$ cat config.mk
export PLATFORM = asap7
export DESIGN_NAME = float_minmax_stream_flat
export DESIGN_NICKNAME = d
export VERILOG_FILES = /design/src/rtl/fpu_pkg.sv /design/src/rtl/float_minmax_stream_if.sv /design/src/rtl/float_greater_than.sv /design/src/rtl/float_minmax_stream.sv /design/src/flat_wrapper.sv
export SDC_FILE = /design/constraint.sdc
export NUM_CORES = 1
export LEC_CHECK = 0
export ABC_CLOCK_PERIOD_IN_PS = 670
export BUFFER_PORTS_ARGS = -buffer_cell BUFx2_ASAP7_75t_R
export CAP_MARGIN = 20
export CORE_ASPECT_RATIO = 1.75
export CORE_UTILIZATION = 59
export CORNER = WC
export CTS_CLUSTER_SIZE = 20
export DETAILED_ROUTE_END_ITERATION = 10
export PLACE_DENSITY = 0.84
export SLEW_MARGIN = 15
export SYNTH_ARGS = -nofsm -noshare
export SYNTH_HDL_FRONTEND = slang
export SYNTH_SLANG_ARGS = --single-unit
$ cat constraint.sdc
# times in ps, capacitances in fF
create_clock -name clk -period 670 [get_ports clk]
set_input_delay 67 -clock clk [delete_from_list [all_inputs] [get_ports clk]]
set_output_delay 67 -clock clk [all_outputs]
set_load 2 [all_outputs]
$ cat src/rtl/fpu_pkg.sv
// Shared binary32 definitions for the basic FPU path.
//   - field widths and bit offsets of an IEEE-754 single
//   - canonical quiet NaN reported when a frame holds no ordered sample
//   - NaN classifier and the range-tracker state encoding
package fpu_pkg;

    localparam int FP_W        = 32;
    localparam int FP_EXP_W    = 8;
    localparam int FP_MAN_W    = 23;
    localparam int FP_MAN_LSB  = 0;
    localparam int FP_EXP_LSB  = FP_MAN_LSB + FP_MAN_W;
    localparam int FP_SIGN_BIT = FP_EXP_LSB + FP_EXP_W;

    localparam logic [FP_W-1:0] FP_QNAN = 32'h7FC0_0000;

    typedef enum logic [1:0] {
        IDLE   = 2'd0,
        ACCUM  = 2'd1,
        RESULT = 2'd2
    } state_t;

    function automatic logic is_nan(input logic [FP_W-1:0] x);
        return (x[FP_EXP_LSB +: FP_EXP_W] == {FP_EXP_W{1'b1}}) &&
               (x[FP_MAN_LSB +: FP_MAN_W] != '0);
    endfunction

endpackage

$ cat src/rtl/float_minmax_stream_if.sv
// Sample stream in (valid/ready/last) and result beat out (valid/ready).
//   master : upstream producer / downstream consumer side
//   slave  : float_minmax_stream side
interface float_minmax_stream_if #(
    parameter int COUNT_W = 16
);
    logic [31:0]        s_data;
    logic               s_valid;
    logic               s_last;
    logic               s_ready;
    logic [31:0]        m_max;
    logic [31:0]        m_min;
    logic [COUNT_W-1:0] m_count;
    logic               m_nan;
    logic               m_valid;
    logic               m_ready;

    modport master (
        output s_data, s_valid, s_last, m_ready,
        input  s_ready, m_max, m_min, m_count, m_nan, m_valid
    );

    modport slave (
        input  s_data, s_valid, s_last, m_ready,
        output s_ready, m_max, m_min, m_count, m_nan, m_valid
    );

endinterface

$ cat src/rtl/float_greater_than.sv
// Combinational binary32 ordering: o_gt = (i_a > i_b).
//   i_a, i_b : binary32 operands
//   o_gt     : strict greater-than; 0 if either operand is NaN
// Infinities order normally and -0 orders strictly below +0.
module float_greater_than
    import fpu_pkg::*;
(
    input  logic [FP_W-1:0] i_a,
    input  logic [FP_W-1:0] i_b,
    output logic            o_gt
);

    logic [FP_W-1:0] w_key_a;
    logic [FP_W-1:0] w_key_b;

    // Map onto an unsigned key whose order matches numeric order:
    // negatives are bit-inverted, positives get the top bit set.
    // -0 becomes 7FFFFFFF and +0 becomes 80000000, so they stay distinct.
    assign w_key_a = i_a[FP_SIGN_BIT] ? ~i_a : {1'b1, i_a[FP_SIGN_BIT-1:0]};
    assign w_key_b = i_b[FP_SIGN_BIT] ? ~i_b : {1'b1, i_b[FP_SIGN_BIT-1:0]};

    assign o_gt = !is_nan(i_a) && !is_nan(i_b) && (w_key_a > w_key_b);

endmodule

$ cat src/rtl/float_minmax_stream.sv
// Streaming binary32 range tracker: running max/min, sample count and
// NaN presence per frame, one result beat at end-of-frame.
//   clk     : system clock
//   reset_n : asynchronous active-low reset
//   bus     : sample stream in, result beat out (slave modport)
//
// state  | meaning
// IDLE   | no ordered (non-NaN) sample held yet in this frame
// ACCUM  | max/min hold valid data
// RESULT | result beat presented, input stalled
module float_minmax_stream
    import fpu_pkg::*;
#(
    parameter int COUNT_W = 16
) (
    input  logic                  clk,
    input  logic                  reset_n,
    float_minmax_stream_if.slave  bus
);

    state_t             r_state;
    state_t             w_state_nxt;
    logic [FP_W-1:0]    r_max;
    logic [FP_W-1:0]    r_min;
    logic [COUNT_W-1:0] r_count;
    logic               r_nan;

    logic               w_accept;
    logic               w_done;
    logic               w_sample_nan;
    logic               w_gt_max;
    logic               w_lt_min;

    assign w_accept     = bus.s_valid && (r_state != RESULT);
    assign w_done       = (r_state == RESULT) && bus.m_ready;
    assign w_sample_nan = is_nan(bus.s_data);

    float_greater_than u_gt_max (
        .i_a  (bus.s_data),
        .i_b  (r_max),
        .o_gt (w_gt_max)
    );

    float_greater_than u_gt_min (
        .i_a  (r_min),
        .i_b  (bus.s_data),
        .o_gt (w_lt_min)
    );

    always_ff @(posedge clk or negedge reset_n) begin
        if (!reset_n) begin
            r_state <= IDLE;
        end else begin
            r_state <= w_state_nxt;
        end
    end

    always_comb begin
        w_state_nxt = r_state;
        case (r_state)
            IDLE: begin
                if (w_accept) begin
                    if (bus.s_last) begin
                        w_state_nxt = RESULT;
                    end else if (!w_sample_nan) begin
                        w_state_nxt = ACCUM;
                    end
                end
            end
            ACCUM: begin
                if (w_accept && bus.s_last) begin
                    w_state_nxt = RESULT;
                end
            end
            RESULT: begin
                if (bus.m_ready) begin
                    w_state_nxt = IDLE;
                end
            end
            default: w_state_nxt = IDLE;
        endcase
    end

    // In IDLE a NaN parks the canonical QNaN in max/min so an all-NaN
    // frame reports it; the first ordered sample overwrites it.
    always_ff @(posedge clk or negedge reset_n) begin
        if (!reset_n) begin
            r_max   <= '0;
            r_min   <= '0;
            r_count <= '0;
            r_nan   <= 1'b0;
        end else if (w_done) begin
            r_max   <= '0;
            r_min   <= '0;
            r_count <= '0;
            r_nan   <= 1'b0;
        end else if (w_accept) begin
            if (r_count != {COUNT_W{1'b1}}) begin
                r_count <= r_count + 1'b1;
            end
            if (w_sample_nan) begin
                r_nan <= 1'b1;
                if (r_state == IDLE) begin
                    r_max <= FP_QNAN;
                    r_min <= FP_QNAN;
                end
            end else if (r_state == IDLE) begin
                r_max <= bus.s_data;
                r_min <= bus.s_data;
            end else begin
                if (w_gt_max) begin
                    r_max <= bus.s_data;
                end
                if (w_lt_min) begin
                    r_min <= bus.s_data;
                end
            end
        end
    end

    assign bus.s_ready = (r_state != RESULT);
    assign bus.m_valid = (r_state == RESULT);
    assign bus.m_max   = r_max;
    assign bus.m_min   = r_min;
    assign bus.m_count = r_count;
    assign bus.m_nan   = r_nan;

endmodule

$ cat src/flat_wrapper.sv
// flat-port wrapper written by rule: the top's interface ports become plain ports
module float_minmax_stream_flat import fpu_pkg::*;
#(
    parameter int COUNT_W = 16
)
  (clk, reset_n, bus_s_data, bus_s_valid, bus_s_last, bus_m_ready, bus_s_ready, bus_m_max, bus_m_min, bus_m_count, bus_m_nan, bus_m_valid);
  float_minmax_stream_if #(.COUNT_W(COUNT_W)) bus_i ();
  input  logic clk;
  input  logic reset_n;
  input wire logic [$bits(bus_i.s_data)-1:0] bus_s_data;
  input wire logic [$bits(bus_i.s_valid)-1:0] bus_s_valid;
  input wire logic [$bits(bus_i.s_last)-1:0] bus_s_last;
  input wire logic [$bits(bus_i.m_ready)-1:0] bus_m_ready;
  output wire logic [$bits(bus_i.s_ready)-1:0] bus_s_ready;
  output wire logic [$bits(bus_i.m_max)-1:0] bus_m_max;
  output wire logic [$bits(bus_i.m_min)-1:0] bus_m_min;
  output wire logic [$bits(bus_i.m_count)-1:0] bus_m_count;
  output wire logic [$bits(bus_i.m_nan)-1:0] bus_m_nan;
  output wire logic [$bits(bus_i.m_valid)-1:0] bus_m_valid;
  assign bus_i.s_data = bus_s_data;
  assign bus_i.s_valid = bus_s_valid;
  assign bus_i.s_last = bus_s_last;
  assign bus_i.m_ready = bus_m_ready;
  assign bus_s_ready = bus_i.s_ready;
  assign bus_m_max = bus_i.m_max;
  assign bus_m_min = bus_i.m_min;
  assign bus_m_count = bus_i.m_count;
  assign bus_m_nan = bus_i.m_nan;
  assign bus_m_valid = bus_i.m_valid;
  float_minmax_stream #(.COUNT_W(COUNT_W)) u_core (.clk(clk), .reset_n(reset_n), .bus(bus_i));
endmodule
$ cat asap7_excerpts/config.mk
# Excerpt of asap7/config.mk
# The design's config.mk overrides what is set with ?=.
export DONT_USE_CELLS          = *x1p*_ASAP7* *xp*_ASAP7*
export DONT_USE_CELLS          += SDF* ICG*
export IO_PLACER_H             ?= M4
export IO_PLACER_V             ?= M5
export MIN_ROUTING_LAYER       ?= M2
export MIN_CLK_ROUTING_LAYER   ?= M4
export MAX_ROUTING_LAYER       ?= M7
$ cat asap7_excerpts/tech.lef
# Excerpt of asap7/lef/asap7_tech_1x_201209.lef
LAYER M2
  TYPE ROUTING ;
  DIRECTION HORIZONTAL ;
  WIDTH 0.018 ;
  PITCH 0.045 0.036 ;
END M2
LAYER M3
  TYPE ROUTING ;
  DIRECTION VERTICAL ;
  PITCH 0.036 ;
  WIDTH 0.018 ;
END M3
LAYER M4
  TYPE ROUTING ;
  DIRECTION HORIZONTAL ;
  PITCH 0.048 ;
  WIDTH 0.024 ;
END M4
LAYER M5
  TYPE ROUTING ;
  DIRECTION VERTICAL ;
  PITCH 0.048 ;
  WIDTH 0.024 ;
END M5
LAYER M6
  TYPE ROUTING ;
  DIRECTION HORIZONTAL ;
  PITCH 0.064 ;
  WIDTH 0.032 ;
END M6
LAYER M7
  TYPE ROUTING ;
  DIRECTION VERTICAL ;
  PITCH 0.064 ;
  WIDTH 0.032 ;
  TYPE ROUTING ;
  DIRECTION VERTICAL ;
END M7
# Excerpt of asap7/lef/asap7sc7p5t_28_R_1x_220121a.lef
SITE asap7sc7p5t
  CLASS CORE ;
  SIZE 0.054 BY 0.270 ;
END asap7sc7p5t
$ cat asap7_excerpts/setRC.tcl
# Excerpt of asap7/setRC.tcl
# kohm/um and fF/um, for estimates until the routed wires are extracted.
set_layer_rc -layer M2 -resistance 4.62311E-02 -capacitance 1.84542E-01
set_layer_rc -layer M3 -resistance 3.63251E-02 -capacitance 1.53955E-01
set_layer_rc -layer M4 -resistance 2.03083E-02 -capacitance 1.89434E-01
set_layer_rc -layer M5 -resistance 1.93005E-02 -capacitance 1.71593E-01
set_layer_rc -layer M6 -resistance 1.18619E-02 -capacitance 1.76146E-01
set_layer_rc -layer M7 -resistance 1.25311E-02 -capacitance 1.47030E-01
set_wire_rc -signal -resistance 3.23151E-02 -capacitance 1.73323E-01
set_wire_rc -clock -resistance 5.13971E-02 -capacitance 1.44549E-01
$ cat asap7_excerpts/cells.lib
/* Excerpt of the cell library that the flow read, with its values unchanged. Cells: for some kinds
   of gate, the type with the most instances after synthesis of the first run. It also covers part
   of the worst setup path after layout of the first run. Some of that path's arcs have their delay
   table, in full. Further tables are examples, with their first few index points only. Units and
   nominal conditions, the same in each file, are given once. Everything else is left out. */
/* asap7/lib/NLDM/asap7sc7p5t_INVBUF_RVT_SS_nldm_220122.lib.gz */
library (asap7sc7p5t_INVBUF_RVT_SS_nldm_211120) {
  delay_model : table_lookup;
  capacitive_load_unit (1,ff);
  leakage_power_unit : "1pW";
  time_unit : "1ps";
  voltage_unit : "1V";
  nom_temperature : 100;
  nom_voltage : 0.63;
  operating_conditions (PVT_0P63V_100C) {
    process : 1;
    temperature : 100;
    voltage : 0.63;
  }
  lu_table_template (delay_template_7x7_x1) {
    variable_1 : input_net_transition;
    variable_2 : total_output_net_capacitance;
  }
  cell (BUFx12f_ASAP7_75t_R) {
    area : 0.26244;
    pin (Y) {
      direction : output;
      function : "A";
      timing () {
        related_pin : "A";
        timing_sense : positive_unate;
        timing_type : combinational;
        cell_rise (delay_template_7x7_x1) {
          index_1 ("5, 10, 20, 40, 80, 160, 320");
          index_2 ("5.76, 11.52, 23.04, 46.08, 92.16, 184.32, 368.64");
          values ( \
            "20.9181, 24.8557, 31.7963, 44.8584, 70.4563, 121.402, 223.122", \
            "22.8209, 26.7596, 33.6961, 46.7635, 72.3666, 123.319, 225.032", \
            "26.4584, 30.3715, 37.3318, 50.3473, 75.9606, 126.935, 228.668", \
            "32.95, 36.8993, 43.8158, 56.9376, 82.5666, 133.532, 235.264", \
            "42.113, 46.1799, 53.2984, 66.4738, 92.1066, 143.016, 244.75", \
            "54.9534, 59.3618, 66.6964, 79.9182, 105.558, 156.542, 258.21", \
            "72.1665, 77.2751, 85.1705, 98.586, 124.202, 175.113, 277.101" \
          );
        }
      }
    }
    pin (A) {
      direction : input;
      capacitance : 2.17579;
    }
  }
  cell (INVx1_ASAP7_75t_R) {
    area : 0.04374;
    leakage_power () {
      value : 707.158;
    }
    pin (Y) {
      direction : output;
      function : "!A";
    }
    pin (A) {
      direction : input;
      capacitance : 0.578766;
    }
  }
}
/* asap7/lib/NLDM/asap7sc7p5t_OA_RVT_SS_nldm_211120.lib.gz */
library (asap7sc7p5t_OA_RVT_SS_nldm_211120) {
  lu_table_template (delay_template_7x7_x1) {
    variable_1 : input_net_transition;
    variable_2 : total_output_net_capacitance;
  }
  cell (OA21x2_ASAP7_75t_R) {
    area : 0.10206;
    pin (Y) {
      direction : output;
      function : "(A1 * B) + (A2 * B)";
      timing () {
        related_pin : "A1";
        timing_sense : positive_unate;
        timing_type : combinational;
        cell_rise (delay_template_7x7_x1) {
          index_1 ("5, 10, 20, 40, 80, 160, 320");
          index_2 ("1.44, 2.88, 5.76, 11.52, 23.04, 46.08, 92.16");
          values ( \
            "30.1973, 35.9995, 46.1266, 65.0827, 102.224, 176.124, 323.655", \
            "31.7284, 37.5386, 47.669, 66.6202, 103.766, 177.669, 325.215", \
            "35.1807, 40.9632, 51.1013, 70.0567, 107.191, 181.087, 328.617", \
            "41.7221, 47.4843, 57.5448, 76.5011, 113.65, 187.568, 335.124", \
            "52.1148, 57.9889, 68.2096, 87.2238, 124.394, 198.317, 345.894", \
            "66.5878, 72.7347, 82.9906, 102.009, 139.286, 213.206, 360.793", \
            "86.1749, 92.9303, 103.567, 122.737, 159.909, 234.004, 381.746" \
          );
        }
      }
    }
    pin (A1) {
      direction : input;
      capacitance : 0.513005;
    }
    pin (A2) {
      direction : input;
      capacitance : 0.542924;
    }
    pin (B) {
      direction : input;
      capacitance : 0.531608;
    }
  }
}
/* asap7/lib/NLDM/asap7sc7p5t_SEQ_RVT_SS_nldm_220123.lib */
library (asap7sc7p5t_SEQ_RVT_SS_nldm_220123) {
  power_lut_template (passive_power_template_7x1) {
    variable_1 : input_transition_time;
  }
  cell (DFFASRHQNx1_ASAP7_75t_R) {
    area : 0.37908;
    leakage_power () {
      value : 4004.39;
    }
    pin (QN) {
      direction : output;
      function : "IQN";
    }
    pin (CLK) {
      direction : input;
      capacitance : 0.433982;
      internal_power () {
        when : "(!D * !RESETN * !SETN * !QN)";
        rise_power (passive_power_template_7x1) {
          index_1 ("5, 10");
          values ( \
            "0.212268, 0.210696" \
          );
        }
      }
    }
    pin (D) {
      direction : input;
      capacitance : 0.527811;
    }
    pin (RESETN) {
      direction : input;
      capacitance : 0.704025;
    }
    pin (SETN) {
      direction : input;
      capacitance : 1.02641;
    }
    ff (IQN,IQNN) {
      clear : "!SETN";
      clocked_on : "CLK";
      next_state : "!D";
      preset : "!RESETN";
    }
  }
}
/* asap7/lib/NLDM/asap7sc7p5t_SIMPLE_RVT_SS_nldm_211120.lib.gz */
library (asap7sc7p5t_SIMPLE_RVT_SS_nldm_211120) {
  cell (XOR2x2_ASAP7_75t_R) {
    area : 0.16038;
    leakage_power () {
      value : 3291.53;
    }
    pin (Y) {
      direction : output;
      function : "(A * !B) + (!A * B)";
    }
    pin (A) {
      direction : input;
      capacitance : 0.847255;
    }
    pin (B) {
      direction : input;
      capacitance : 0.901156;
    }
  }
}
Use of the excerpt's cells after synthesis of the first run
Cells by type
  INVx1: number 89, total area 3.893 µm²
  DFFASRHQNx1: number 83, total area 31.464 µm²
  XOR2x2: number 60, total area 9.623 µm²
  OA21x2: number 49, total area 5.001 µm²
  BUFx12f: number 8, total area 2.100 µm²
  types not in the excerpt (40): number 503, total area 56.046 µm²
  all cells: number 792, total area 108.125 µm²

Cell delays on the worst setup path of the routed design of the first run
Loads are pin plus wire capacitance. Wire resistance can move a delay away from a plain table lookup.
Launch
  path kind: register to register
  launch clock arrival: 97.7 ps
Arc by arc
  DFFASRHQNx1: timing arc CLK -> QN, edges rise -> fall, input wire delay 0.0 ps, input slew 43.4 ps, load 3.33 fF, cell delay 120.4 ps
  BUFx3: timing arc A -> Y, edges fall -> fall, input wire delay 0.3 ps, input slew 65.2 ps, load 4.96 fF, cell delay 51.3 ps
  BUFx2: timing arc A -> Y, edges fall -> fall, input wire delay 0.5 ps, input slew 26.4 ps, load 0.85 fF, cell delay 33.3 ps
  XNOR2x2: timing arc B -> Y, edges fall -> rise, input wire delay 0.1 ps, input slew 12.0 ps, load 0.54 fF, cell delay 41.1 ps
  OA222x2: timing arc C2 -> Y, edges rise -> rise, input wire delay 0.0 ps, input slew 15.2 ps, load 3.36 fF, cell delay 61.2 ps
  AND3x1: timing arc A -> Y, edges rise -> rise, input wire delay 1.0 ps, input slew 38.8 ps, load 1.60 fF, cell delay 48.8 ps
  AND4x1: timing arc D -> Y, edges rise -> rise, input wire delay 0.1 ps, input slew 32.4 ps, load 0.87 fF, cell delay 49.9 ps
  OA211x2: timing arc C -> Y, edges rise -> rise, input wire delay 0.1 ps, input slew 24.8 ps, load 1.55 fF, cell delay 44.3 ps
  AOI211x1: timing arc A2 -> Y, edges rise -> fall, input wire delay 0.3 ps, input slew 23.2 ps, load 0.61 fF, cell delay 25.5 ps
  OR2x2: timing arc A -> Y, edges fall -> fall, input wire delay 0.0 ps, input slew 30.4 ps, load 3.85 fF, cell delay 49.8 ps
  NAND2x2: timing arc A -> Y, edges fall -> rise, input wire delay 0.5 ps, input slew 30.5 ps, load 3.47 fF, cell delay 30.7 ps
  BUFx12f: timing arc A -> Y, edges rise -> rise, input wire delay 0.2 ps, input slew 37.5 ps, load 16.90 fF, cell delay 37.8 ps
  OA21x2: timing arc A1 -> Y, edges rise -> rise, input wire delay 5.1 ps, input slew 33.5 ps, load 0.57 fF, cell delay 36.1 ps
End of the path
  arrival time: 736.3 ps
  data required time: 738.9 ps
  path slack: 2.6 ps

==> results of run 1 <==
-- repair_timing --
item | 4_1_cts | 5_1_grt
setup endpoints to repair | 0 | 32
hold endpoints to repair | 2 | 0
hold buffers | 3 | 0
setup buffers | 0 | 3
resized for setup | 0 | 10
-- where the power goes --
| part | internal [uW] | switching, uW |
|---|---|---|
| logic | 402 | 341 |
| registers | 184 | 75.1 |
| clock network | 27.2 | 44.8 |
| total | 613 | 461 |
-- placed cells by master (no fill, tap or decap), types with 6 or more instances in the layout --
| master | instances |
|---|---|
| BUFx2 | 146 |
| INVx1 | 89 |
| DFFASRHQNx1 | 83 |
| TIEHIx1 | 83 |
| XOR2x2 | 60 |
| OA21x2 | 49 |
| AO21x1 | 48 |
| XNOR2x2 | 47 |
| NOR2x1 | 44 |
| AND2x2 | 42 |
| AO21x2 | 37 |
| AND3x1 | 27 |
| OAI21x1 | 21 |
| OA211x2 | 20 |
| AOI22x1 | 17 |
| AND4x1 | 16 |
| OR4x1 | 16 |
| NAND2x1 | 15 |
| OR3x1 | 14 |
| OR2x2 | 13 |
| OA22x2 | 12 |
| BUFx6f | 12 |
| AO22x1 | 10 |
| BUFx4 | 10 |
| AND5x1 | 9 |
| OAI22x1 | 8 |
| BUFx3 | 8 |
| OA222x2 | 7 |
| AO221x1 | 6 |
-- state kept, by name, indices dropped and copies added (netlist names) --
signal              cells
u_core.bus.m_min       32
u_core.bus.m_nan        1
u_core.bus.m_count     16
u_core.bus.m_max       32
u_core.r_state          2
-- layout make-up --
| type | count | area, um^2 | area share (%) |
|---|---|---|---|
| Multi-Input combinational cell | 572 | 66.89 | 53.20 |
| Sequential cell | 83 | 31.46 | 25.02 |
| Timing Repair Buffer | 171 | 13.95 | 11.10 |
| Inverter | 92 | 4.068 | 3.235 |
| Tap cell | 132 | 3.849 | 3.061 |
| Tie cell | 83 | 3.630 | 2.887 |
| Clock buffer | 10 | 1.094 | 0.8697 |
| Clock inverter | 6 | 0.7873 | 0.6262 |
-- critical path, delay by kind of cell, from the launching register on --
kind | cells | cell delay (ps)
xor+xnor | 1 | 41
buf+inv | 3 | 122
flops | 1 | 120
compound gates | 4 | 167
simple gates | 4 | 179
-- cells in the mapped netlist (16+ instances only) --
| library cell | n | area, um^2 |
|---|---|---|
| AND2x2 | 42 | 3.674 |
| OA211x2 | 20 | 2.333 |
| XOR2x2 | 60 | 9.623 |
| AO21x2 | 37 | 3.776 |
| INVx1 | 89 | 3.893 |
| AO21x1 | 48 | 4.199 |
| AND4x1 | 16 | 1.633 |
| XNOR2x2 | 47 | 7.538 |
| BUFx2 | 16 | 1.166 |
| NOR2x1 | 44 | 3.849 |
| AOI22x1 | 17 | 2.479 |
| OR4x1 | 16 | 1.633 |
| DFFASRHQNx1 | 83 | 31.46 |
| OA21x2 | 49 | 5.001 |
| AND3x1 | 27 | 2.362 |
| OAI21x1 | 21 | 2.449 |
-- worst paths after layout --
check | start | end | slack, ps | cells after the start
max | u_core.bus.m_max[31]$_DFFE_PN0P_ | u_core.bus.m_max[19]$_DFFE_PN0P_ | 3 | 12
min | reset_n | u_core.bus.m_min[14]$_DFFE_PN0P_ | -2 | 1
max reg2reg | u_core.bus.m_max[31]$_DFFE_PN0P_ | u_core.bus.m_max[19]$_DFFE_PN0P_ | 3 | 12
min reg2reg | u_core.r_state[1]$_DFFE_PN0P_ | u_core.r_state[0]$_DFFE_PN0P_ | 100 | 1
max in group asynchronous | reset_n | u_core.bus.m_max[8]$_DFFE_PN0P_ | 472 | 2
min in group clk | bus_s_valid | u_core.bus.m_nan$_DFFE_PN0P_ | 11 | 2
-- stage by stage --
| step | TNS, ps | setup WS [ps] |
|---|---|---|
| floorplan | 0 | 47.03 |
| global placement | -0.07816 | -0.07816 |
| detailed placement | -86.45 | -8.081 |
| CTS | 0 | 2.581 |
| global route | -46.75 | -3.935 |
| finish | 0 | 2.607 |
-- per-layer routing --
layer | routed length (um) | track usage (%)
M7 | 0 | 0
M6 | 0 | 0
M5 | 104 | 4.165
M4 | 232 | 2.477
M3 | 1588 | 32.67
M2 | 755 | 23.74
-- logic make-up after synthesis --
family	share of synthesized area [%]
xor+xnor	16.84
buf+inv	8.994
compound gates	27.39
other cells	0.04045
simple gates	17.39
flops	29.10
fa+ha+maj	0.2427
==> flow_results.xml, run 1 <==
<?xml version="1.0" encoding="UTF-8"?>
<metrics>
  <group name="status">
    <metric name="status" unit="">complete, but fails checks</metric>
    <metric name="violated_checks" unit="">hold timing</metric>
  </group>
  <group name="clock_network">
    <metric name="clkLatencyLatePin" unit="ps">99</metric>
    <metric name="tritoncts" unit="">built</metric>
    <metric name="numCtsBuffers" unit="">9</metric>
    <metric name="clk_pin_slew" unit="ps">43</metric>
    <metric name="clockRootBuffer" unit="">BUFx4</metric>
    <metric name="cts.path.max_buffers" unit="">2</metric>
    <metric name="htree_num_levels" unit="">3</metric>
    <metric name="clock_sinks" unit="">83</metric>
  </group>
  <group name="detailed_routing">
    <metric name="drt_pass1_iterations" unit="">4</metric>
    <metric name="via_per_inst" unit="">7.341</metric>
    <metric name="drt_wl_total" unit="um">2682</metric>
    <metric name="drt_first_iter_violations" unit="">176</metric>
    <metric name="final_antenna_net_count" unit="">0</metric>
    <metric name="post_drt_wl_per_cell" unit="um">2.334</metric>
    <metric name="drc_violation_count_after_routing" unit="">0</metric>
    <metric name="detailroute.via_count" unit="">8435</metric>
  </group>
  <group name="critical_path">
    <metric name="timing.critical_path.cells" unit="">BUFx3, BUFx2, XNOR2x2, OA222x2, AND3x1, AND4x1, OA211x2, AOI211x1, OR2x2, NAND2x2, BUFx12f, OA21x2</metric>
    <metric name="worstSetupPathType" unit="">reg -&gt; reg</metric>
    <metric name="worstPathArrival" unit="ps">736</metric>
    <metric name="crit_path_end_kind" unit="">flip-flop</metric>
    <metric name="crit_path_max_incr_delay" unit="ps">120</metric>
    <metric name="worst_setup_path_start_kind" unit="">flip-flop</metric>
    <metric name="crit_slowest_cell" unit="">DFFASRHQNx1</metric>
    <metric name="critical_path_rt" unit="ps">739</metric>
    <metric name="worst-path-max-fanout" unit="">20</metric>
  </group>
  <group name="floorplan">
    <metric name="die_height" unit="um">19.91</metric>
    <metric name="coreArea" unit="um^2">181.9</metric>
    <metric name="floorplan.rows" unit="">66</metric>
    <metric name="floorplan.die_area" unit="um^2">243.5</metric>
    <metric name="chipWidth" unit="um">12.23</metric>
    <metric name="boundaryPins" unit="">120</metric>
    <metric name="floorplan.initialDensity" unit="%">59.45</metric>
  </group>
  <group name="synth">
    <metric name="synthDistinctLibCells" unit="">45</metric>
    <metric name="ys_async_sr_fraction" unit="%">100.0</metric>
    <metric name="synth_top_flop_cell" unit="">DFFASRHQNx1</metric>
    <metric name="syn_area" unit="um^2">108.1</metric>
    <metric name="postSynthRegisterBits" unit="">83</metric>
    <metric name="syn_area_per_cell" unit="um^2">0.1365</metric>
    <metric name="synth-seq-area-share" unit="%">29.10</metric>
    <metric name="synth-warning-count" unit="">1</metric>
    <metric name="post_synth_inst_count" unit="">792</metric>
  </group>
  <group name="timing">
    <metric name="timing.final.hold_violations" unit="">3</metric>
    <metric name="max_frequency" unit="MHz">1498</metric>
    <metric name="fin_worst_skew" unit="ps">8.572</metric>
    <metric name="min_period" unit="ps">667.4</metric>
    <metric name="slew_headroom" unit="%">19.23</metric>
    <metric name="post-route-period-util" unit="%">99.61</metric>
    <metric name="finalSetupViolCount" unit="">0</metric>
    <metric name="final.hold.worst_slack" unit="ps">-2.090</metric>
    <metric name="report.final.slew_viol_count" unit="">0</metric>
    <metric name="worst_pin_slew" unit="ps">258.5</metric>
    <metric name="setup_repair_after_global_routing_missed_its_margin" unit="">true</metric>
  </group>
  <group name="place">
    <metric name="post-dp-hpwl" unit="um">2115</metric>
    <metric name="placed_instances" unit="">1125</metric>
    <metric name="place_area" unit="um^2">122.8</metric>
    <metric name="port_buffers" unit="">119</metric>
    <metric name="routabilityCongestion" unit="">0.5895</metric>
  </group>
  <group name="final_layout">
    <metric name="final_area" unit="um^2">125.7</metric>
    <metric name="layout-area-overhead-vs-synth" unit="%">16.29</metric>
    <metric name="final_net_count" unit="">1049</metric>
    <metric name="filler_cell_count" unit="">964</metric>
    <metric name="antenna_cells" unit="">0</metric>
    <metric name="final_cells" unit="">1149</metric>
    <metric name="post_route_cells_drive_above_1_share" unit="%">47.69</metric>
    <metric name="fin_util" unit="%">69.14</metric>
  </group>
  <group name="power_and_ir_drop">
    <metric name="power.total" unit="uW">1076</metric>
    <metric name="p_leak" unit="uW">1.211</metric>
    <metric name="power.density_cell_area" unit="nW/um^2">8556</metric>
    <metric name="vdd_drop_max" unit="uV">3443</metric>
  </group>
  <group name="min_path">
    <metric name="min_path_type" unit="">in -&gt; async</metric>
  </group>
  <group name="global_routing">
    <metric name="total_congestion_overflow" unit="">0</metric>
    <metric name="global_route.usage.total" unit="%">13.22</metric>
    <metric name="grt_pass1_wl" unit="um">4036</metric>
    <metric name="grt_pass1_vias" unit="">7922</metric>
    <metric name="largest_net_degree_at_the_start_of_global_routing" unit="">62</metric>
  </group>
  <group name="run">
    <metric name="cap_violations" unit="">0</metric>
  </group>
</metrics>
Power figures use the tool's default switching activity.
==> inputs of run 2 (changes only) <==
--- a/config.mk
+++ b/config.mk
@@ -9,11 +9,13 @@
 export BUFFER_PORTS_ARGS = -buffer_cell BUFx2_ASAP7_75t_R
 export CAP_MARGIN = 20
 export CORE_ASPECT_RATIO = 1.75
+export CORE_MARGIN = 1
 export CORE_UTILIZATION = 59
 export CORNER = WC
 export CTS_CLUSTER_SIZE = 20
 export DETAILED_ROUTE_END_ITERATION = 10
 export PLACE_DENSITY = 0.84
+export REMOVE_ABC_BUFFERS = 1
 export SLEW_MARGIN = 15
 export SYNTH_ARGS = -nofsm -noshare
 export SYNTH_HDL_FRONTEND = slang
==> run 2 against run 1 <==
Compared with the run above: the flow now finishes without violations; clock-buffer cell count unchanged; sequential cell count did not move; global-route usage about the same; critical path depth fell by 1; register-to-register slack lost 3 ps; sequential share of layout area down 0.064 points; first-iteration DRC count decreased by 2.8%; core utilization grew 0.18 points; wire length fell by 0.34%; clock power up 1%; power is 0.45% higher; largest power group unchanged; highest routed layer unchanged.
==> flow_results.xml, run 2 (synthesized netlist as in run 1, its figures left out) <==
<?xml version="1.0" encoding="UTF-8"?>
<metrics>
  <group name="status">
    <metric name="status" unit="">finished, final reports clean</metric>
  </group>
  <group name="global_routing">
    <metric name="grt_pass1_wl" unit="um">4035</metric>
    <metric name="total_congestion_overflow" unit="">0</metric>
    <metric name="global_route.usage.total" unit="%">13.21</metric>
    <metric name="largest_net_degree_at_the_start_of_global_routing" unit="">62</metric>
    <metric name="grt_pass1_vias" unit="">7914</metric>
  </group>
  <group name="clock_network">
    <metric name="clock_sinks" unit="">83</metric>
    <metric name="cts.path.max_buffers" unit="">2</metric>
    <metric name="clk_pin_slew" unit="ps">43</metric>
    <metric name="clockRootBuffer" unit="">BUFx4</metric>
    <metric name="clkLatencyLatePin" unit="ps">99</metric>
    <metric name="htree_num_levels" unit="">3</metric>
    <metric name="numCtsBuffers" unit="">9</metric>
    <metric name="tritoncts" unit="">built</metric>
  </group>
  <group name="detailed_routing">
    <metric name="final_antenna_net_count" unit="">0</metric>
    <metric name="detailroute.via_count" unit="">8572</metric>
    <metric name="drt_first_iter_violations" unit="">171</metric>
    <metric name="post_drt_wl_per_cell" unit="um">2.318</metric>
    <metric name="via_per_inst" unit="">7.435</metric>
    <metric name="drc_violation_count_after_routing" unit="">0</metric>
    <metric name="drt_pass1_iterations" unit="">3</metric>
    <metric name="drt_wl_total" unit="um">2673</metric>
  </group>
  <group name="power_and_ir_drop">
    <metric name="power.density_cell_area" unit="nW/um^2">8573</metric>
    <metric name="power.total" unit="uW">1081</metric>
    <metric name="p_leak" unit="uW">1.219</metric>
    <metric name="vdd_drop_max" unit="uV">3962</metric>
  </group>
  <group name="final_layout">
    <metric name="final_area" unit="um^2">126.1</metric>
    <metric name="antenna_cells" unit="">0</metric>
    <metric name="final_cells" unit="">1153</metric>
    <metric name="post_route_cells_drive_above_1_share" unit="%">48.19</metric>
    <metric name="final_net_count" unit="">1053</metric>
    <metric name="final_cell_mix" unit="">BUFx2, INVx1, DFFASRHQNx1, TIEHIx1, XOR2x2</metric>
    <metric name="leading_cell_type_in_the_layout_fill_and_taps_excluded" unit="">BUFx2</metric>
    <metric name="filler_cell_count" unit="">966</metric>
    <metric name="layout-area-overhead-vs-synth" unit="%">16.59</metric>
  </group>
  <group name="critical_path">
    <metric name="worst_setup_path_start_kind" unit="">flip-flop</metric>
    <metric name="r2r_slack" unit="ps">0.09</metric>
    <metric name="critical_path_rt" unit="ps">738</metric>
    <metric name="worstSetupPathType" unit="">reg -&gt; reg</metric>
    <metric name="worst-path-max-fanout" unit="">12</metric>
    <metric name="crit_path_end_kind" unit="">flip-flop</metric>
    <metric name="worstPathArrival" unit="ps">738</metric>
  </group>
  <group name="timing">
    <metric name="report.final.slew_viol_count" unit="">0</metric>
    <metric name="post-route-period-util" unit="%">99.99</metric>
    <metric name="finalSetupTns" unit="ps">0</metric>
    <metric name="max_frequency" unit="MHz">1493</metric>
    <metric name="finalSetupViolCount" unit="">0</metric>
    <metric name="worst_pin_slew" unit="ps">237.2</metric>
    <metric name="setup_repair_after_global_routing_missed_its_margin" unit="">true</metric>
    <metric name="slew_headroom" unit="%">25.88</metric>
    <metric name="min_period" unit="ps">669.9</metric>
    <metric name="fin_worst_skew" unit="ps">8.120</metric>
    <metric name="timing.final.ws_setup" unit="ps">0.08671</metric>
    <metric name="timing.final.hold_violations" unit="">0</metric>
  </group>
  <group name="place">
    <metric name="post-dp-hpwl" unit="um">2124</metric>
    <metric name="routabilityCongestion" unit="">0.5767</metric>
    <metric name="worst_slack_after_detailed_placement" unit="ps">6.660</metric>
    <metric name="placed_instances" unit="">1128</metric>
    <metric name="port_buffers" unit="">119</metric>
    <metric name="place_area" unit="um^2">123.2</metric>
  </group>
  <group name="floorplan">
    <metric name="boundaryPins" unit="">120</metric>
    <metric name="chipWidth" unit="um">12.23</metric>
    <metric name="coreArea" unit="um^2">181.9</metric>
    <metric name="floorplan.rows" unit="">66</metric>
    <metric name="die_height" unit="um">19.91</metric>
    <metric name="floorplan.initialDensity" unit="%">59.45</metric>
    <metric name="floorplan.die_area" unit="um^2">243.5</metric>
  </group>
  <group name="run">
    <metric name="cap_violations" unit="">0</metric>
  </group>
  <group name="min_path">
    <metric name="min_path_type" unit="">in -&gt; async</metric>
  </group>
</metrics>
-- run 2: cell types whose count changed in the layout (fill, tap and decap cells not counted), moves of 2 or more --
| cell | before | now |
|---|---|---|
| BUFx10 | 0 | 3 |
| BUFx2 | 146 | 149 |
| BUFx12f | 2 | 0 |
| BUFx3 | 8 | 6 |
| BUFx5 | 0 | 2 |
| NOR2x1 | 44 | 42 |
| NOR2x2 | 0 | 2 |
-- run 2: layout make-up --
class | instances | area [um^2] | share of cell area (%)
Clock buffer | 10 | 1.123 | 0.8906
Clock inverter | 6 | 0.5832 | 0.4626
Inverter | 92 | 4.068 | 3.227
Multi-Input combinational cell | 572 | 67.08 | 53.22
Sequential cell | 83 | 31.46 | 24.96
Tap cell | 132 | 3.849 | 3.053
Tie cell | 83 | 3.630 | 2.880
Timing Repair Buffer | 175 | 14.26 | 11.31
-- run 2: path summary, 6_finish.rpt --
path,end,start,cells past startpoint
worst max register to register,u_core.bus.m_min[29]$_DFFE_PN0P_,u_core.bus.m_min[31]$_DFFE_PN0P_,11
max in group asynchronous,u_core.bus.m_max[22]$_DFFE_PN0P_,reset_n,2
worst min register to register,u_core.r_state[0]$_DFFE_PN0P_,u_core.r_state[1]$_DFFE_PN0P_,1
worst min-delay path,u_core.bus.m_min[4]$_DFFE_PN0P_,reset_n,1
min in group clk,u_core.bus.m_nan$_DFFE_PN0P_,bus_s_valid,2
worst max-delay path,u_core.bus.m_min[29]$_DFFE_PN0P_,u_core.bus.m_min[31]$_DFFE_PN0P_,11
-- run 2: power by group --
part | leakage (uW) | total (uW) | switching, uW | internal, uW
sequential | 0.196 | 253 | 69.1 | 184
combinational | 0.994 | 755 | 347 | 407
clock | 0.0290 | 72.8 | 44.7 | 28.1
total | 1.22 | 1080 | 461 | 618
-- run 2: worst max-delay path: stages, from the launching register on --
cell,delay [ps]
DFFASRHQNx1,128
BUFx10,59
XOR2x2,49
AO22x1,42
AO222x2,65
AND2x4,34
OR3x1,44
OA211x2,55
OA22x2,65
BUFx6f,48
NOR2x1,18
AO21x2,27
-- run 2: metrics by stage --
step                hold slack (ps)  utilization [%]
finish                        3.026            69.31
global route                  1.900            69.31
CTS                           7.526            68.88
detailed placement            95.77            67.75
global placement              93.71            67.75
floorplan                     38.75                -
-- run 2: repair_timing --
action / CTS / global route
pin swaps: 0 / 11
cloned: 0 / 3
setup buffers: 1 / 2
gates resized for setup: 2 / 11
hold buffers: 3 / 0
setup endpoints to repair: 4 / 33
endpoints found under the hold margin: 2 / 0
-- run 2: metal layers --
metal	track usage, %	up-vias	wire (um)
M3	32.27	637	1546
M4	2.821	97	274
M1	-	3125	-
M2	23.93	4713	737
M5	4.081	0	114
M7	0	-	0
M6	0	0	0
==> inputs of run 3 (changes only) <==
--- a/config.mk
+++ b/config.mk
@@ -5,12 +5,13 @@
 export SDC_FILE = /design/constraint.sdc
 export NUM_CORES = 1
 export LEC_CHECK = 0
+export ABC_AREA = 1
 export ABC_CLOCK_PERIOD_IN_PS = 670
 export BUFFER_PORTS_ARGS = -buffer_cell BUFx2_ASAP7_75t_R
 export CAP_MARGIN = 20
 export CORE_ASPECT_RATIO = 1.75
 export CORE_MARGIN = 1
-export CORE_UTILIZATION = 59
+export CORE_UTILIZATION = 60
 export CORNER = WC
 export CTS_CLUSTER_SIZE = 20
 export DETAILED_ROUTE_END_ITERATION = 10
==> run 3 against run 2 <==
Compared with the run above: fmax grew 4.5%; register-to-register slack gained 29 ps; synthesized cell count grew 26%; die area grew 16%; first-iteration DRC count shrank 4.1%; area after synthesis grew 21%; setup slack gained 29 ps; via count grew 4.6%; clock power grew 10%; global-route usage shrank 1.1 points.
==> flow_results.xml, run 3 <==
<?xml version="1.0" encoding="UTF-8"?>
<metrics>
  <group name="detailed_routing">
    <metric name="drt_wl_total" unit="um">2774</metric>
    <metric name="drc_violation_count_after_routing" unit="">0</metric>
    <metric name="detailroute.via_count" unit="">8967</metric>
    <metric name="drt_first_iter_violations" unit="">164</metric>
    <metric name="final_antenna_net_count" unit="">0</metric>
    <metric name="via_per_inst" unit="">6.702</metric>
    <metric name="post_drt_wl_per_cell" unit="um">2.073</metric>
    <metric name="drt_pass1_iterations" unit="">4</metric>
  </group>
  <group name="power_and_ir_drop">
    <metric name="net_load_switching_power" unit="uW">686.3</metric>
    <metric name="clk_pwr_share" unit="%">5.8</metric>
    <metric name="power.total" unit="uW">1385</metric>
    <metric name="swShare" unit="%">49.56</metric>
    <metric name="power_frac_comb" unit="%">77.0</metric>
    <metric name="vdd_drop_max" unit="uV">4539</metric>
    <metric name="power_report.internal_total" unit="uW">697.1</metric>
    <metric name="power.density_cell_area" unit="nW/um^2">9465</metric>
    <metric name="seq_power_share" unit="%">17.2</metric>
    <metric name="p_leak" unit="uW">1.372</metric>
  </group>
  <group name="clock_network">
    <metric name="cts.path.max_buffers" unit="">2</metric>
    <metric name="clockRootBuffer" unit="">BUFx4</metric>
    <metric name="clkLatencyLatePin" unit="ps">100</metric>
    <metric name="htree_num_levels" unit="">3</metric>
    <metric name="clk_pin_slew" unit="ps">41</metric>
    <metric name="tritoncts" unit="">built</metric>
    <metric name="numCtsBuffers" unit="">9</metric>
    <metric name="clock_sinks" unit="">83</metric>
  </group>
  <group name="place">
    <metric name="port_buffers" unit="">119</metric>
    <metric name="place_area" unit="um^2">144.3</metric>
    <metric name="post-dp-hpwl" unit="um">2242</metric>
    <metric name="placed_instances" unit="">1322</metric>
    <metric name="routabilityCongestion" unit="">0.5809</metric>
  </group>
  <group name="run">
    <metric name="cap_violations" unit="">0</metric>
  </group>
  <group name="floorplan">
    <metric name="chipWidth" unit="um">13.17</metric>
    <metric name="floorplan.die_area" unit="um^2">283.6</metric>
    <metric name="coreArea" unit="um^2">216.3</metric>
    <metric name="die_height" unit="um">21.54</metric>
    <metric name="floorplan.rows" unit="">72</metric>
    <metric name="floorplan.initialDensity" unit="%">60.56</metric>
    <metric name="boundaryPins" unit="">120</metric>
  </group>
  <group name="synth">
    <metric name="ys_async_sr_fraction" unit="%">100.0</metric>
    <metric name="synthDistinctLibCells" unit="">37</metric>
    <metric name="synth_largest_area_cell" unit="">DFFASRHQNx1</metric>
    <metric name="synth-seq-area-share" unit="%">24.03</metric>
    <metric name="synth_largest_type_area_fraction" unit="%">24.03</metric>
    <metric name="synth-warning-count" unit="">1</metric>
    <metric name="post_synth_inst_count" unit="">998</metric>
    <metric name="syn_area" unit="um^2">131.0</metric>
    <metric name="synth_commonest_cells" unit="">NAND2x1, OAI21x1, INVx1</metric>
    <metric name="post_synth_main_area_contributors" unit="">DFFASRHQNx1, XOR2x2, OAI21x1, NAND2x1, NAND2x2</metric>
    <metric name="synthMostInstantiatedCell" unit="">NAND2x1</metric>
    <metric name="postSynthRegisterBits" unit="">83</metric>
    <metric name="synth_top_flop_cell" unit="">DFFASRHQNx1</metric>
    <metric name="syn_area_per_cell" unit="um^2">0.1312</metric>
  </group>
  <group name="critical_path">
    <metric name="r2r_end" unit="">u_core.bus.m_max[27]$_DFFE_PN0P_</metric>
    <metric name="rr_worst_depth" unit="">16</metric>
    <metric name="worst-path-max-fanout" unit="">27</metric>
    <metric name="r2r_slack" unit="ps">29</metric>
    <metric name="critical_path_rt" unit="ps">739</metric>
    <metric name="crit_path_end_kind" unit="">flip-flop</metric>
    <metric name="worst_setup_path_start_kind" unit="">flip-flop</metric>
    <metric name="crit_path_start" unit="">u_core.bus.m_max[31]$_DFFE_PN0P_</metric>
    <metric name="crit_path_end" unit="">u_core.bus.m_max[27]$_DFFE_PN0P_</metric>
    <metric name="r2r_start" unit="">u_core.bus.m_max[31]$_DFFE_PN0P_</metric>
    <metric name="worstSetupPathType" unit="">reg -&gt; reg</metric>
    <metric name="worstPathArrival" unit="ps">710</metric>
  </group>
  <group name="global_routing">
    <metric name="largest_net_degree_at_the_start_of_global_routing" unit="">61</metric>
    <metric name="global_route.usage.total" unit="%">12.14</metric>
    <metric name="grt_pass1_vias" unit="">8839</metric>
    <metric name="grt_pass1_wl" unit="um">4339</metric>
    <metric name="total_congestion_overflow" unit="">0</metric>
  </group>
  <group name="final_layout">
    <metric name="antenna_cells" unit="">0</metric>
    <metric name="filler_cell_count" unit="">1210</metric>
    <metric name="fin_util" unit="%">67.66</metric>
    <metric name="final_area" unit="um^2">146.3</metric>
    <metric name="final_cell_mix" unit="">NAND2x1, BUFx2, OAI21x1, INVx1, XOR2x2</metric>
    <metric name="final_cells" unit="">1338</metric>
    <metric name="leading_cell_type_in_the_layout_fill_and_taps_excluded" unit="">NAND2x1</metric>
    <metric name="layout-area-overhead-vs-synth" unit="%">11.72</metric>
    <metric name="post_route_cells_drive_above_1_share" unit="%">37.69</metric>
    <metric name="final_net_count" unit="">1227</metric>
  </group>
  <group name="timing">
    <metric name="report.final.slew_viol_count" unit="">0</metric>
    <metric name="slew_headroom" unit="%">23.79</metric>
    <metric name="finalSetupTns" unit="ps">0</metric>
    <metric name="max_frequency" unit="MHz">1561</metric>
    <metric name="worst_pin_slew" unit="ps">243.9</metric>
    <metric name="post-route-period-util" unit="%">95.64</metric>
    <metric name="finalSetupViolCount" unit="">0</metric>
    <metric name="fin_worst_skew" unit="ps">8.597</metric>
    <metric name="setup_repair_after_global_routing_missed_its_margin" unit="">false</metric>
    <metric name="min_period" unit="ps">640.8</metric>
    <metric name="timing.final.hold_violations" unit="">0</metric>
  </group>
  <group name="min_path">
    <metric name="min_path_type" unit="">in -&gt; async</metric>
  </group>
  <group name="status">
    <metric name="status" unit="">finished, final reports clean</metric>
  </group>
</metrics>
## run 3: changes by cell type after synthesis, sizes merged, moves of 14 or more
cell,delta
AOI22,-14
OA211,-19
XOR2,+43
AND2,-17
AOI21,+27
NOR2,+28
OAI21,+94
INV,+39
NAND2,+193
AO21,-71
OA21,-46
## run 3: area by class of cell
type	instances	area (um^2)	share of cell area (%)
clock inverters	2	0.1750	0.1196
tie cells	83	3.630	2.481
clock buffers	13	1.706	1.166
repair buffers	145	11.52	7.872
well taps	144	4.199	2.870
multi-input cells	737	87.48	59.79
inverters	131	6.138	4.195
flip-flops and latches	83	31.46	21.50
## run 3: power groups by stage
stage | Combinational, uW | Clock [uW] | Sequential [uW]
floorplan | 905 | 0 | 245
global placement | 1050 | 0 | 240
detailed placement | 1060 | 0 | 241
CTS | 1070 | 80.6 | 238
global route | 1110 | 84.1 | 242
finish | 1070 | 80.3 | 238
## run 3: logic make-up after synthesis
group	Yosys count	synth area share [%]
XOR/XNOR	162	19.94
flip-flops	83	24.03
AND/OR/NAND/NOR	391	30.44
AO/OA/AOI/OAI	176	15.62
other	1	0.03340
buffers and inverters	177	9.141
adder cells (fa/ha/maj)	8	0.8016
## run 3: worst min-delay path by stage
stage                                                     to  slack, ps  cells after the start
after global routing        u_core.bus.m_min[12]$_DFFE_PN0P_          6                      1
final                       u_core.bus.m_max[13]$_DFFE_PN0P_          9                      1
after floorplan            u_core.bus.m_count[0]$_DFFE_PN0P_         39                      0
after global placement    u_core.bus.m_count[15]$_DFFE_PN0P_         84                      1
after CTS                   u_core.bus.m_max[13]$_DFFE_PN0P_         10                      1
after detailed placement  u_core.bus.m_count[15]$_DFFE_PN0P_         85                      1
## run 3: per-layer routing
metal  wire length (um)  GRT usage (%)  vias to the layer above  part of all wire (%)
M2                  759          20.41                     4984                    27
M3                 1671          30.64                      464                    60
M6                    0              0                        0                     0
M7                    0              0                        -                     0
M1                    -              -                     3404                     -
M4                  209          2.672                      115                   7.5
M5                  134          4.417                        0                   4.8
## run 3: worst max-delay path, cell delays in order (launching register included)
cell and delay [ps]:
DFFASRHQNx1 112, BUFx6f 48, XNOR2x2 63, INVx1 17, XOR2x2 42, NOR2x1 23
NAND2x1 23, INVx1 19, NAND2x1 22, INVx2 19, NAND2x1 16, OAI21x1 26
INVx1 22, AOI21x1 28, BUFx10 60, NAND2x1 31, NAND2x2 23
## run 3: per-stage QoR
step                      hold slack (ps)  worst slack (ps)
after detailed placement            84.83             30.02
after global placement              84.16             46.59
after CTS                           10.15             23.92
after floorplan                     38.75            -480.1
final                               8.603             29.20
after global routing                6.339             7.771
## run 3: repair_timing
action	4_1_cts	5_1_grt
endpoints found under the setup margin	0	3
hold buffers	1	0
endpoints found under the hold margin	1	0
setup buffers	0	0
gates resized for setup	0	3
